**src/rtl/muldiv_pkg.sv**
```systemverilog
// muldiv_pkg: shared constants, op codes and FSM encoding for the iterative
// RV32M multiply/divide unit (muldiv_unit, muldiv_signfix).
package muldiv_pkg;

    localparam int XLEN  = 32;
    localparam int CNT_W = 5;

    localparam logic [XLEN-1:0] INT_MIN  = 32'h8000_0000;
    localparam logic [XLEN-1:0] ALL_ONES = '1;

    localparam logic [2:0] MD_MUL    = 3'b000;
    localparam logic [2:0] MD_MULH   = 3'b001;
    localparam logic [2:0] MD_MULHSU = 3'b010;
    localparam logic [2:0] MD_MULHU  = 3'b011;
    localparam logic [2:0] MD_DIV    = 3'b100;
    localparam logic [2:0] MD_DIVU   = 3'b101;
    localparam logic [2:0] MD_REM    = 3'b110;
    localparam logic [2:0] MD_REMU   = 3'b111;

    typedef enum logic [1:0] {
        S_IDLE   = 2'd0,
        S_RUN    = 2'd1,
        S_FINISH = 2'd2
    } state_e;

    // Divide/remainder ops all have MDControl[2] set.
    function automatic logic op_is_div(input logic [2:0] op);
        return op[2];
    endfunction

    // rs1 is treated as signed for MUL, MULH, MULHSU, DIV and REM.
    function automatic logic op_a_signed(input logic [2:0] op);
        return (op == MD_MUL) || (op == MD_MULH) || (op == MD_MULHSU) ||
               (op == MD_DIV) || (op == MD_REM);
    endfunction

    // rs2 is treated as signed for MUL, MULH, DIV and REM (not MULHSU).
    function automatic logic op_b_signed(input logic [2:0] op);
        return (op == MD_MUL) || (op == MD_MULH) ||
               (op == MD_DIV) || (op == MD_REM);
    endfunction

endpackage

```
**src/rtl/muldiv_signfix.sv**
```systemverilog
// muldiv_signfix: combinational result fix-up. Takes the magnitude-domain
// accumulator (product, or {remainder, quotient}) and applies sign
// correction plus the divide-by-zero / signed-overflow special cases.
module muldiv_signfix
    import muldiv_pkg::*;
(
    input  logic [2:0]        op_i,
    input  logic              sign_a_i,
    input  logic              sign_b_i,
    input  logic [2*XLEN-1:0] acc_i,
    input  logic              div_zero_i,
    input  logic              ovf_i,
    output logic [XLEN-1:0]   result_o
);

    logic [2*XLEN-1:0] prod;
    logic [XLEN-1:0]   quot;
    logic [XLEN-1:0]   rem;

    // Negate magnitudes as required, then select the architectural result.
    always_comb begin
        prod = (sign_a_i ^ sign_b_i) ? -acc_i : acc_i;
        quot = (sign_a_i ^ sign_b_i) ? -acc_i[XLEN-1:0] : acc_i[XLEN-1:0];
        // With a zero divisor the remainder half holds |dividend|, so
        // re-applying the dividend sign reproduces SrcA for REM/REMU.
        rem  = sign_a_i ? -acc_i[2*XLEN-1:XLEN] : acc_i[2*XLEN-1:XLEN];
        result_o = '0;
        case (op_i)
            MD_MUL:                       result_o = prod[XLEN-1:0];
            MD_MULH, MD_MULHSU, MD_MULHU: result_o = prod[2*XLEN-1:XLEN];
            MD_DIV, MD_DIVU: begin
                if (div_zero_i)  result_o = ALL_ONES;
                else if (ovf_i)  result_o = INT_MIN;
                else             result_o = quot;
            end
            MD_REM, MD_REMU: begin
                if (ovf_i && !div_zero_i) result_o = '0;
                else                      result_o = rem;
            end
            default:                      result_o = '0;
        endcase
    end

endmodule

```
**src/rtl/muldiv_unit.sv**
```systemverilog
// muldiv_unit: iterative radix-2 RV32M multiply/divide unit. One bit per
// clock, 32 iterations on a shared 64-bit accumulator, then a one-cycle
// FINISH state with done. Optional macro MULDIV_EARLY_OUT_EN sends
// divide-by-zero, signed overflow and zero-operand requests straight from
// IDLE to FINISH.
module muldiv_unit
    import muldiv_pkg::*;
(
    input  logic            clk,
    input  logic            rst,
    input  logic            start,
    input  logic [2:0]      MDControl,
    input  logic [XLEN-1:0] SrcA,
    input  logic [XLEN-1:0] SrcB,
    output logic            busy,
    output logic            done,
    output logic [XLEN-1:0] MDResult
);

    state_e            state_q;
    logic [2:0]        op_q;
    logic              sign_a_q;
    logic              sign_b_q;
    logic              div_zero_q;
    logic              ovf_q;
    logic [XLEN-1:0]   opnd_q;
    logic [2*XLEN-1:0] acc_q;
    logic [2*XLEN-1:0] acc_d;
    logic [CNT_W-1:0]  cnt_q;
    logic              busy_q;
    logic              done_q;
    logic [XLEN-1:0]   result_q;

    logic              in_sign_a;
    logic              in_sign_b;
    logic [XLEN-1:0]   in_abs_a;
    logic [XLEN-1:0]   in_abs_b;
    logic              in_div_zero;
    logic              in_ovf;

    logic [XLEN:0]     mul_sum;
    logic [XLEN:0]     div_trial;

    logic [2:0]        fix_op;
    logic              fix_sign_a;
    logic              fix_sign_b;
    logic [2*XLEN-1:0] fix_acc;
    logic              fix_div_zero;
    logic              fix_ovf;
    logic [XLEN-1:0]   fix_result;

`ifdef MULDIV_EARLY_OUT_EN
    logic              in_early;
`endif

    // Decode the live request: signs, magnitudes and special-case flags.
    always_comb begin
        in_sign_a   = op_a_signed(MDControl) & SrcA[XLEN-1];
        in_sign_b   = op_b_signed(MDControl) & SrcB[XLEN-1];
        in_abs_a    = in_sign_a ? -SrcA : SrcA;
        in_abs_b    = in_sign_b ? -SrcB : SrcB;
        in_div_zero = op_is_div(MDControl) && (SrcB == '0);
        in_ovf      = op_is_div(MDControl) && !MDControl[0] &&
                      (SrcA == INT_MIN) && (SrcB == ALL_ONES);
    end

`ifdef MULDIV_EARLY_OUT_EN
    // Requests whose result needs no iteration.
    always_comb begin
        in_early = in_div_zero || in_ovf || (SrcA == '0) || (SrcB == '0);
    end
`endif

    // One radix-2 step: shift-add multiply or restoring divide.
    always_comb begin
        acc_d     = acc_q;
        mul_sum   = {1'b0, acc_q[2*XLEN-1:XLEN]} + {1'b0, opnd_q};
        // The shifted remainder can reach 33 bits, so the bit shifted out
        // of acc_q[63] takes part in the trial subtraction.
        div_trial = acc_q[2*XLEN-1:XLEN-1] - {1'b0, opnd_q};
        if (op_is_div(op_q)) begin
            if (!div_trial[XLEN])
                acc_d = {div_trial[XLEN-1:0], acc_q[XLEN-2:0], 1'b1};
            else
                acc_d = {acc_q[2*XLEN-2:0], 1'b0};
        end else begin
            if (acc_q[0])
                acc_d = {mul_sum, acc_q[XLEN-1:1]};
            else
                acc_d = {1'b0, acc_q[2*XLEN-1:1]};
        end
    end

    // Fix-up inputs: live request while IDLE (early-out path), otherwise the
    // latched op with the final accumulator value. For an early divide by
    // zero, {|A|, 0} stands in for the accumulator so REM still yields SrcA.
    always_comb begin
        if (state_q == S_IDLE) begin
            fix_op       = MDControl;
            fix_sign_a   = in_sign_a;
            fix_sign_b   = in_sign_b;
            fix_acc      = in_div_zero ? {in_abs_a, {XLEN{1'b0}}} : '0;
            fix_div_zero = in_div_zero;
            fix_ovf      = in_ovf;
        end else begin
            fix_op       = op_q;
            fix_sign_a   = sign_a_q;
            fix_sign_b   = sign_b_q;
            fix_acc      = acc_d;
            fix_div_zero = div_zero_q;
            fix_ovf      = ovf_q;
        end
    end

    muldiv_signfix u_signfix (
        .op_i       (fix_op),
        .sign_a_i   (fix_sign_a),
        .sign_b_i   (fix_sign_b),
        .acc_i      (fix_acc),
        .div_zero_i (fix_div_zero),
        .ovf_i      (fix_ovf),
        .result_o   (fix_result)
    );

    // Control FSM with counter, accumulator and registered outputs.
    always_ff @(posedge clk) begin
        if (rst) begin
            state_q    <= S_IDLE;
            op_q       <= '0;
            sign_a_q   <= 1'b0;
            sign_b_q   <= 1'b0;
            div_zero_q <= 1'b0;
            ovf_q      <= 1'b0;
            opnd_q     <= '0;
            acc_q      <= '0;
            cnt_q      <= '0;
            busy_q     <= 1'b0;
            done_q     <= 1'b0;
            result_q   <= '0;
        end else begin
            case (state_q)
                S_IDLE: begin
                    done_q <= 1'b0;
                    busy_q <= 1'b0;
                    if (start) begin
                        op_q       <= MDControl;
                        sign_a_q   <= in_sign_a;
                        sign_b_q   <= in_sign_b;
                        div_zero_q <= in_div_zero;
                        ovf_q      <= in_ovf;
                        cnt_q      <= '0;
                        busy_q     <= 1'b1;
                        if (op_is_div(MDControl)) begin
                            acc_q  <= {{XLEN{1'b0}}, in_abs_a};
                            opnd_q <= in_abs_b;
                        end else begin
                            acc_q  <= {{XLEN{1'b0}}, in_abs_b};
                            opnd_q <= in_abs_a;
                        end
`ifdef MULDIV_EARLY_OUT_EN
                        if (in_early) begin
                            state_q  <= S_FINISH;
                            done_q   <= 1'b1;
                            result_q <= fix_result;
                        end else begin
                            state_q  <= S_RUN;
                        end
`else
                        state_q <= S_RUN;
`endif
                    end
                end
                S_RUN: begin
                    acc_q <= acc_d;
                    cnt_q <= cnt_q + 1'b1;
                    if (cnt_q == CNT_W'(XLEN - 1)) begin
                        state_q  <= S_FINISH;
                        done_q   <= 1'b1;
                        result_q <= fix_result;
                    end
                end
                S_FINISH: begin
                    state_q <= S_IDLE;
                    done_q  <= 1'b0;
                    busy_q  <= 1'b0;
                end
                default: begin
                    state_q <= S_IDLE;
                    done_q  <= 1'b0;
                    busy_q  <= 1'b0;
                end
            endcase
        end
    end

    assign busy     = busy_q;
    assign done     = done_q;
    assign MDResult = result_q;

endmodule

```
**config.mk**
```make
export PLATFORM = asap7
export DESIGN_NAME = muldiv_unit
export DESIGN_NICKNAME = d
export VERILOG_FILES = /design/src/rtl/muldiv_pkg.sv /design/src/rtl/muldiv_signfix.sv /design/src/rtl/muldiv_unit.sv
export SDC_FILE = /design/constraint.sdc
export NUM_CORES = 1
export LEC_CHECK = 0
export ABC_AREA = 1
export BUFFER_PORTS_ARGS = -buffer_cell BUFx2_ASAP7_75t_R
export CAP_MARGIN = 15
export CORE_ASPECT_RATIO = 1.5
export CORE_MARGIN = 0.75
export CORE_UTILIZATION = 40
export CORNER = BC
export CTS_CLUSTER_DIAMETER = 20
export CTS_CLUSTER_SIZE = 16
export DETAILED_ROUTE_END_ITERATION = 16
export MAX_ROUTING_LAYER = M5
export PLACE_DENSITY = 0.67
export SYNTH_ARGS = -nofsm -noshare
export SYNTH_HDL_FRONTEND = slang
export SYNTH_SLANG_ARGS = --single-unit
```
**constraint.sdc**
```tcl
# times in ps, capacitances in fF
create_clock -name clk -period 550 [get_ports clk]
set_input_delay 27.5 -clock clk [delete_from_list [all_inputs] [get_ports clk]]
set_output_delay 27.5 -clock clk [all_outputs]
set_load 1 [all_outputs]
```
==> metrics, run 1 <==
total negative setup slack=0 ps; hold_buf cts=6; Slew Limit Fails=0; largest net degree at the start of global routing=66; Worst EP arrival=568 ps; GRT Total Usage=0.173; Reg clk slew, reported paths=11 ps; adder-cell share of the synthesized area=0.00796; most common cell after layout, fill and taps aside=INVx1; drc violations=0; post-DP HPWL=8090 microns; average wire per standard cell=3.02 microns; fmax=1930 MHz; global placer's final weighted congestion=0.718; CP max stage cell=DFFHQNx1; DRT antenna net count=0; Vias=26.0k; Simple-Gate Fraction of Synth Area=0.295; CP Data Required Time=600 ps; fillcell total=4,215; endpoint type of the worst setup path=register; Hold Path Depth=4; Largest stage delay, worst path=51 ps; power per cell area=8070 nW/um^2; vias in the first global route=22.9k; Via density=8.03; PortBufs=103; P&R area growth vs syn=4.64%; worst reg2reg path depth=25; compound-gate portion of the synthesized area=0.360; Num CTS Buffers=17; share of cells above drive strength 1=0.263; Avg Inst Size Synth=0.106 sq um; top-area cell type share of the netlist area=0.133; setup bufs post-CTS=0; Worst-Skew Late Latency=66 ps; crit path kind=reg -> reg; most frequent cells in the layout=INVx1, NOR2x1, OAI21x1, NAND2x1, AO21x1; initial DRC count=438; Layout Nets=3,043; ant diodes=0; first-pass GRT wire length=13,900 microns; gr ovfl total=0; largest cells by area after synthesis=DFFHQNx1, OAI21x1, AOI21x1; Worst Tran Pin Value=223 ps; minimum clock period=519 ps; largest family of logic cells by synthesized area=compound AO/OA/AOI/OAI gates; fin crit share=0.943; pre-CTS WS=48.0 ps; synth unique cells=44; die footprint=875 sq um; DR pass1 iterations=5; number of synthesized register bits=144; RSZ-0062 raised after global routing=no; max_cap viols=0; maximum vdd ir drop=3410 uV; # rows=127; CTS tree=built; leakage power=0.219 uW; xor/xnor share of the synthesized area=0.100; CP Buf/Inv Count=4; Sinks on Clock Net=144; Clock Skews=10.0 ps; Routed WL=9770 microns; status=finished clean; Initial Utilization=0.401; Die Span Y=35.9 microns; Worst setup SP type=register; post_cts resized=0; post-synthesis sequential area ratio=0.133; Levels on crit path=25; Top Ports=104; CTS root buf=BUFx8; CP top delay family=simple AND/OR/NAND/NOR gates; Placeable Area=785 sq um; Yosys Warn Count=1; crit path max fanout=19; post-route insts no fill=3,238; DP Cell Count=3,200; Post-Synthesis Cell Area=315 sq um; Worst Hold Class=in -> reg; Hold Vio Cnt, Final=0; syn nets=3,040; final setup violation count=0; Syn Inst Count=2,968; CTS Buffer Depth=2; relative max-transition margin=0.302; H-Tree Depth=4; setup ws final=31.3 ps; die span in x=24.4 microns; cell accounting for the most synthesized area=DFFHQNx1
## sequential cells by signal, summed over array words and instances (netlist names)
register    count
busy            1
MDResult       32
sign_b_q        1
acc_q          64
opnd_q         32
state_q         2
sign_a_q        1
cnt_q           5
op_q            3
ovf_q           1
div_zero_q      1
done            1
## synth_stat cells, drive strengths merged
cell	instances
AO221	3
XNOR2	61
XOR2	135
AND2	178
AND5	2
OA21	121
OR2	18
AO21	251
OA211	15
OR5	2
OR3	5
AO22	20
AOI22	1
AOI21	244
MAJ	16
OR4	8
NAND2	306
NOR3	11
AND4	12
DFFHQN	144
BUF	153
OAI21	287
OA22	2
OAI22	10
INV	448
AOI221	28
NOR2	356
FA	2
AO32	41
NAND3	23
AND3	65
## per-layer routing
| layer | global-route usage | part of all wire | wire, microns | up-vias |
|---|---|---|---|---|
| M3 | 0.329 | 0.58 | 5620 | 1595 |
| M5 | 0.0353 | 0.037 | 365 | 0 |
| M4 | 0.0107 | 0.078 | 763 | 208 |
| M1 | - | - | - | 9693 |
| M7 | - | 0 | 0 | - |
| M6 | - | 0 | 0 | 0 |
| M2 | 0.255 | 0.31 | 3020 | 14509 |
## per-stage QoR
step                hold WS (ps)   util  power [uW]  cell area, sq um
floorplan                   34.0      -        1820               315
global placement            35.0  0.408        1990               320
detailed placement          35.0  0.408        1990               320
CTS                        0.690  0.420        2640               330
global route                2.35  0.420        2710               330
finish                      3.75  0.420        2660               330
## cells by family after synthesis
group,after synthesis
simple gates,986
compound gates,1023
xor+xnor,196
flops,144
buf+inv,601
fa+ha+maj,18
## layout make-up
cell class / instances / area (sq um) / area share
Timing Repair Buffer: 137 / 10.7 / 0.0324
Clock buffer: 25 / 7.96 / 0.0242
Clock inverter: 7 / 1.20 / 0.00363
Tap cell: 254 / 7.41 / 0.0225
Multi-Input combinational cell: 2223 / 240 / 0.730
Inverter: 448 / 19.8 / 0.0602
Sequential cell: 144 / 42.0 / 0.127
## worst register-to-register path: cells and delay by family, from the launching register on
kind            cells  stage delay (ps)
simple gates       11              191
compound gates      8              130
buf+inv             4               85
flops               1               51
xor+xnor            1               26
fa+ha+maj           1               21
## power by group
part / switching (uW) / internal [uW] / total [uW]
clock network: 220 / 432 / 652
logic: 932 / 604 / 1540
registers: 41.0 / 429 / 470
total: 1190 / 1460 / 2660
## final timing paths
check / start / to / slack (ps)
max: opnd_q[0]$_SDFFE_PP0P_ / MDResult[14]$_SDFFE_PP0P_ / 31
min: SrcB[1] / acc_q[1]$_SDFFE_PP0P_ / 4
max reg2reg: opnd_q[0]$_SDFFE_PP0P_ / MDResult[14]$_SDFFE_PP0P_ / 31
min reg2reg: MDResult[8]$_SDFFE_PP0P_ / MDResult[8]$_SDFFE_PP0P_ / 35
Note: power is estimated with default switching activity, not from simulation.
==> run 2: changes to the inputs <==
==> constraint.sdc (replaced) <==
# times in ps, capacitances in fF
create_clock -name clk -period 550 [get_ports clk]
set_input_delay 55 -clock clk [delete_from_list [all_inputs] [get_ports clk]]
set_output_delay 55 -clock clk [all_outputs]
set_load 1 [all_outputs]
==> metrics, run 2 (synthesis gave the netlist of run 1 again) <==
Vias=25.9k (-0.40%); gr ovfl total=0 (unchanged); Reg clk slew, reported paths=11 ps (about the same); GRT Total Usage=0.174 (+0.000831); Top reg by flops=acc_q; Worst Hold Class=in -> reg; Placeable Area=785 sq um (unchanged); Die Span Y=35.9 microns (unchanged); Hold Vio Cnt, Final=0 (unchanged); largest net degree at the start of global routing=71 (+7.6%); Worst R2R Start=acc_q[31]$_SDFFE_PP0P_; Via density=8.02 (-0.18%); max_cap viols=0 (unchanged); hold_buf cts=0 (-6); Worst Tran Pin Value=221 ps (-1.80 ps); GRT Max-Usage Layer=M3; power per cell area=7840 nW/um^2 (-2.9%); CTS root buf=BUFx8; DR pass1 iterations=5 (unchanged); total power=2560 uW (-3.6%); setup bufs post-CTS=0 (unchanged); Top Ports=104 (unchanged); max reg flops=64 (unchanged); placed cell areas=320 sq um (about the same); Routed WL=9740 microns (-0.35%); Num CTS Buffers=17 (unchanged); Layout Nets=3,038 (-0.16%); r2r endpoint=MDResult[30]$_SDFFE_PP0P_; status=finished clean; Worst setup SP type=register; vias in the first global route=23.0k (+0.41%); CP Data Required Time=601 ps (about the same); Sinks on Clock Net=144 (unchanged); relative max-transition margin=0.308 (+0.00562); Hold Path Depth=2 (-2); Finished Cell Area=327 sq um (-0.71%); endpoint type of the worst setup path=register; share of cells above drive strength 1=0.261 (-0.00173); fin crit share=0.919 (-0.0243); CTS Buffer Depth=2 (unchanged); P&R area growth vs syn=3.89%; Worst Hold Launch=rst; crit path max fanout=26 (+7); post_cts resized=0 (unchanged); CTS tree=built; average wire per standard cell=3.01 microns (-0.13%); crit path kind=reg -> reg; most frequent cells in the layout=INVx1, NOR2x1, OAI21x1, NAND2x1, AO21x1; fmax=1980 MHz (+2.6%); ant diodes=0 (unchanged); final setup violation count=0 (unchanged); total negative setup slack=0 ps (unchanged); Clock Skews=7.21 ps (-2.79 ps); initial DRC count=414 (-5.5%); global placer's final weighted congestion=0.753 (+4.7%); drc violations=0 (unchanged); die footprint=875 sq um (unchanged); PortBufs=103 (unchanged); M4 GRT Util=0.0125 (+0.00179); first-pass GRT wire length=14,000 microns (+0.91%); H-Tree Depth=4 (unchanged); minimum clock period=505 ps (-13.4 ps); most common cell after layout, fill and taps aside=INVx1; leakage power=0.218 uW (-0.84%); Initial Utilization=0.401 (unchanged); DRT antenna net count=0 (unchanged); die span in x=24.4 microns (unchanged); post-DP HPWL=8120 microns (+0.32%); Worst Hold Endpoint=opnd_q[24]$_SDFFE_PP0P_; maximum vdd ir drop=3620 uV (+6.2%); M2 GRT Util=0.251 (-0.00380); Worst EP arrival=556 ps (-12 ps); M3 usage=0.330 (+0.000511); worst reg2reg path depth=24 (-4.0%); RSZ-0062 raised after global routing=no; Slew Limit Fails=0 (unchanged); Worst-Skew Late Latency=63 ps (-3 ps); # rows=127 (unchanged); r2r setup slk=45 ps (+13 ps)
==> run 2: cell types whose count changed in the layout (fill, tap and decap cells not counted), sizes merged <==
cell     previous run  this run
INV               453       454
BUF               162       156
CKINVDC             2         0
==> run 2: layer usage <==
metal	vias to the layer above	wire length [microns]
M5	0	433
M4	217	683
M6	0	0
M3	1535	5620
M7	-	0
M1	9680	-
M2	14469	3000
==> run 2: area by class of cell <==
type	count	area [sq um]
timing repair buffer	132	10.3
inverter	448	19.8
clock inverter	6	0.525
clock buffer	24	6.63
tap	254	7.41
fill	4181	458
multi-input combinational	2223	240
sequential	144	42.0
==> run 2: power by group <==
| group | internal, uW | switching [uW] |
|---|---|---|
| logic | 605 | 938 |
| registers | 430 | 40.4 |
| clock network | 349 | 202 |
| total | 1380 | 1180 |
==> run 2: worst max-delay path, stage by stage (launching register included) <==
cell and delay (ps):
DFFHQNx1 55, NAND2x1 23, INVx1 12, FAx1 25, INVx1 17, NOR2x1 11
OAI21x1 11, OAI21x1 17, NAND2x1 10, AOI21x1 13, OAI21x1 16, NAND2x2 31
BUFx6f 27, NOR2x1 24, INVx1 12, AOI21x1 11, OAI21x1 28, NOR2x2 21
NAND2x1 21, NOR2x1 18, AO21x1 20, NAND2x1 11, OR2x2 17, AOI21x1 7
AOI21x1 10
==> run 2: through the flow <==
step	std cells	setup WS, ps	utilization	hold WS [ps]
CTS	3231	57.0	0.417	7.87
global route	3231	33.4	0.417	12.1
detailed placement	3201	53.9	0.408	35.1
floorplan	2968	119	-	34.0
finish	3231	44.7	0.417	13.0
global placement	3201	57.7	0.408	35.1
==> run 2: how the worst max path moves through the flow <==
stage	startpoint	to	slack [ps]	depth (start not counted)
2_1_floorplan	opnd_q[0]$_SDFFE_PP0P_	MDResult[20]$_SDFFE_PP0P_	119	26
3_3_place_gp	opnd_q[0]$_SDFFE_PP0P_	MDResult[22]$_SDFFE_PP0P_	58	24
3_5_place_dp	opnd_q[0]$_SDFFE_PP0P_	MDResult[22]$_SDFFE_PP0P_	54	24
4_1_cts	opnd_q[0]$_SDFFE_PP0P_	MDResult[22]$_SDFFE_PP0P_	57	24
5_1_grt	opnd_q[0]$_SDFFE_PP0P_	MDResult[30]$_SDFFE_PP0P_	33	25
6_report	acc_q[31]$_SDFFE_PP0P_	MDResult[30]$_SDFFE_PP0P_	45	24
==> run 3: changes to the inputs <==
- PLACE_DENSITY: 0.67 -> 0.62
==> metrics, run 3 (synthesis gave the netlist of run 1 again) <==
most common cell after layout, fill and taps aside=INVx1; share of cells above drive strength 1=0.261 (about the same); CP Data Required Time=601 ps (about the same); # rows=127 (unchanged); max reg flops=64 (unchanged); Routed WL=9760 microns (+0.25%); fillcell total=4,306 (+3.0%); GRT Total Usage=0.174 (+0.000776); highest routed layer=M5; Top reg by flops=acc_q; Worst EP arrival=564 ps (+8 ps); PortBufs=103 (unchanged); endpoint type of the worst setup path=register; CTS Buffer Depth=2 (unchanged); Slew Limit Fails=0 (unchanged); post_cts resized=0 (unchanged); crit path max fanout=31 (+19%); Top Ports=104 (unchanged); M3 WL post-DR=5490 microns (-2.2%); power per cell area=7780 nW/um^2 (-0.72%); M4 wire len=676 microns (-1.0%); CTS root buf=BUFx8; crit path kind=reg -> reg; hold_buf cts=0 (unchanged); Die Span Y=35.9 microns (unchanged); Final Util=0.417 (about the same); global placer's final weighted congestion=0.717 (-4.8%); CTS tree=built; post-DP HPWL=8150 microns (+0.36%); H-Tree Depth=4 (unchanged); average wire per standard cell=3.02 microns (+0.22%); total negative setup slack=0 ps (unchanged); Via density=7.90 (-1.5%); Placeable Area=785 sq um (unchanged); leakage power=0.217 uW (about the same); vias in the first global route=23.0k (-0.19%); Worst setup SP type=register; first-pass GRT wire length=13,900 microns (-0.40%); placed cell areas=320 sq um (about the same); Initial Utilization=0.401 (unchanged); Finished Cell Area=327 sq um (about the same); drc violations=0 (unchanged); max_cap viols=0 (unchanged); minimum clock period=513 ps (+7.47 ps); Worst-Skew Late Latency=63 ps (about the same); P&R area growth vs syn=3.87% (about the same); relative max-transition margin=0.268 (-0.0398); setup bufs post-CTS=0 (unchanged); die footprint=875 sq um (unchanged); Sinks on Clock Net=144 (unchanged); Largest stage delay, worst path=52 ps (-3 ps); Num CTS Buffers=17 (unchanged); initial DRC count=418 (+0.97%); Worst Hold Class=in -> reg; Hold Vio Cnt, Final=0 (unchanged); CP max stage cell=DFFHQNx1; wl on M2=3090 microns (+2.9%); Worst Tran Pin Value=234 ps (+12.7 ps); r2r setup slk=37 ps (-7 ps); Layout Nets=3,037 (-0.033%); final setup violation count=0 (unchanged); most frequent cells in the layout=INVx1, NOR2x1, OAI21x1, NAND2x1, AO21x1; Clock Skews=6.74 ps (-0.474 ps); ant diodes=0 (unchanged); status=finished clean; Reg clk slew, reported paths=10 ps (about the same); largest net degree at the start of global routing=72 (+1.4%); RSZ-0062 raised after global routing=no; fin crit share=0.932 (+0.0136); die span in x=24.4 microns (unchanged); Vias=25.5k (-1.5%); DR pass1 iterations=4 (-1); gr ovfl total=0 (unchanged); maximum vdd ir drop=3650 uV (+0.73%); fmax=1950 MHz (-1.5%); DRT antenna net count=0 (unchanged)
run 3: cell types whose count changed in the layout (fill, tap and decap cells not counted), sizes merged:
cell | before | now
BUF | 156 | 157
run 3: power by group:
| group | leakage [uW] | total (uW) | switching [uW] | internal (uW) |
|---|---|---|---|---|
| clock | 0.00685 | 543 | 201 | 342 |
| combinational | 0.187 | 1530 | 930 | 604 |
| sequential | 0.0235 | 468 | 38.4 | 430 |
| total | 0.217 | 2550 | 1170 | 1370 |
run 3: final timing paths:
| check | start | to | depth (start not counted) |
|---|---|---|---|
| setup / recovery | opnd_q[0]$_SDFFE_PP0P_ | MDResult[30]$_SDFFE_PP0P_ | 25 |
| hold / removal | rst | opnd_q[24]$_SDFFE_PP0P_ | 2 |
| setup reg to reg | opnd_q[0]$_SDFFE_PP0P_ | MDResult[30]$_SDFFE_PP0P_ | 25 |
| hold reg to reg | MDResult[7]$_SDFFE_PP0P_ | MDResult[7]$_SDFFE_PP0P_ | 1 |
run 3: worst max-delay path, delay by kind of cell (launching register included):
kind / cells / cell delay (ps)
AND/OR/NAND/NOR: 10 / 180
AO/OA/AOI/OAI: 9 / 132
buffers and inverters: 5 / 79
flip-flops: 1 / 52
adder cells (fa/ha/maj): 1 / 25
run 3: final cells by class:
type / instances / area [sq um] / share of cell area
multi-input cells: 2223 / 240 / 0.735
flip-flops and latches: 144 / 42.0 / 0.128
inverters: 448 / 19.8 / 0.0607
repair buffers: 131 / 10.3 / 0.0315
well taps: 254 / 7.41 / 0.0226
clock buffers: 26 / 6.58 / 0.0201
clock inverters: 6 / 0.539 / 0.00165
run 3: metal layers:
layer / global-route usage / up-vias
M7: - / -
M6: - / 0
M5: 0.0482 / 0
M4: 0.0160 / 203
M3: 0.321 / 1342
M2: 0.255 / 14293
M1: - / 9683
run 3: metrics by stage:
step           setup WS, ps  instances  hold WS (ps)  total power (uW)
6_report               37.2       3232          22.9              2550
5_1_grt                28.2       3232          20.1              2610
4_1_cts                56.2       3232          16.5              2530
3_5_place_dp           53.5       3200          35.0              1990
3_3_place_gp           58.4       3200          34.8              1990
2_1_floorplan           119       2968          34.0              1820
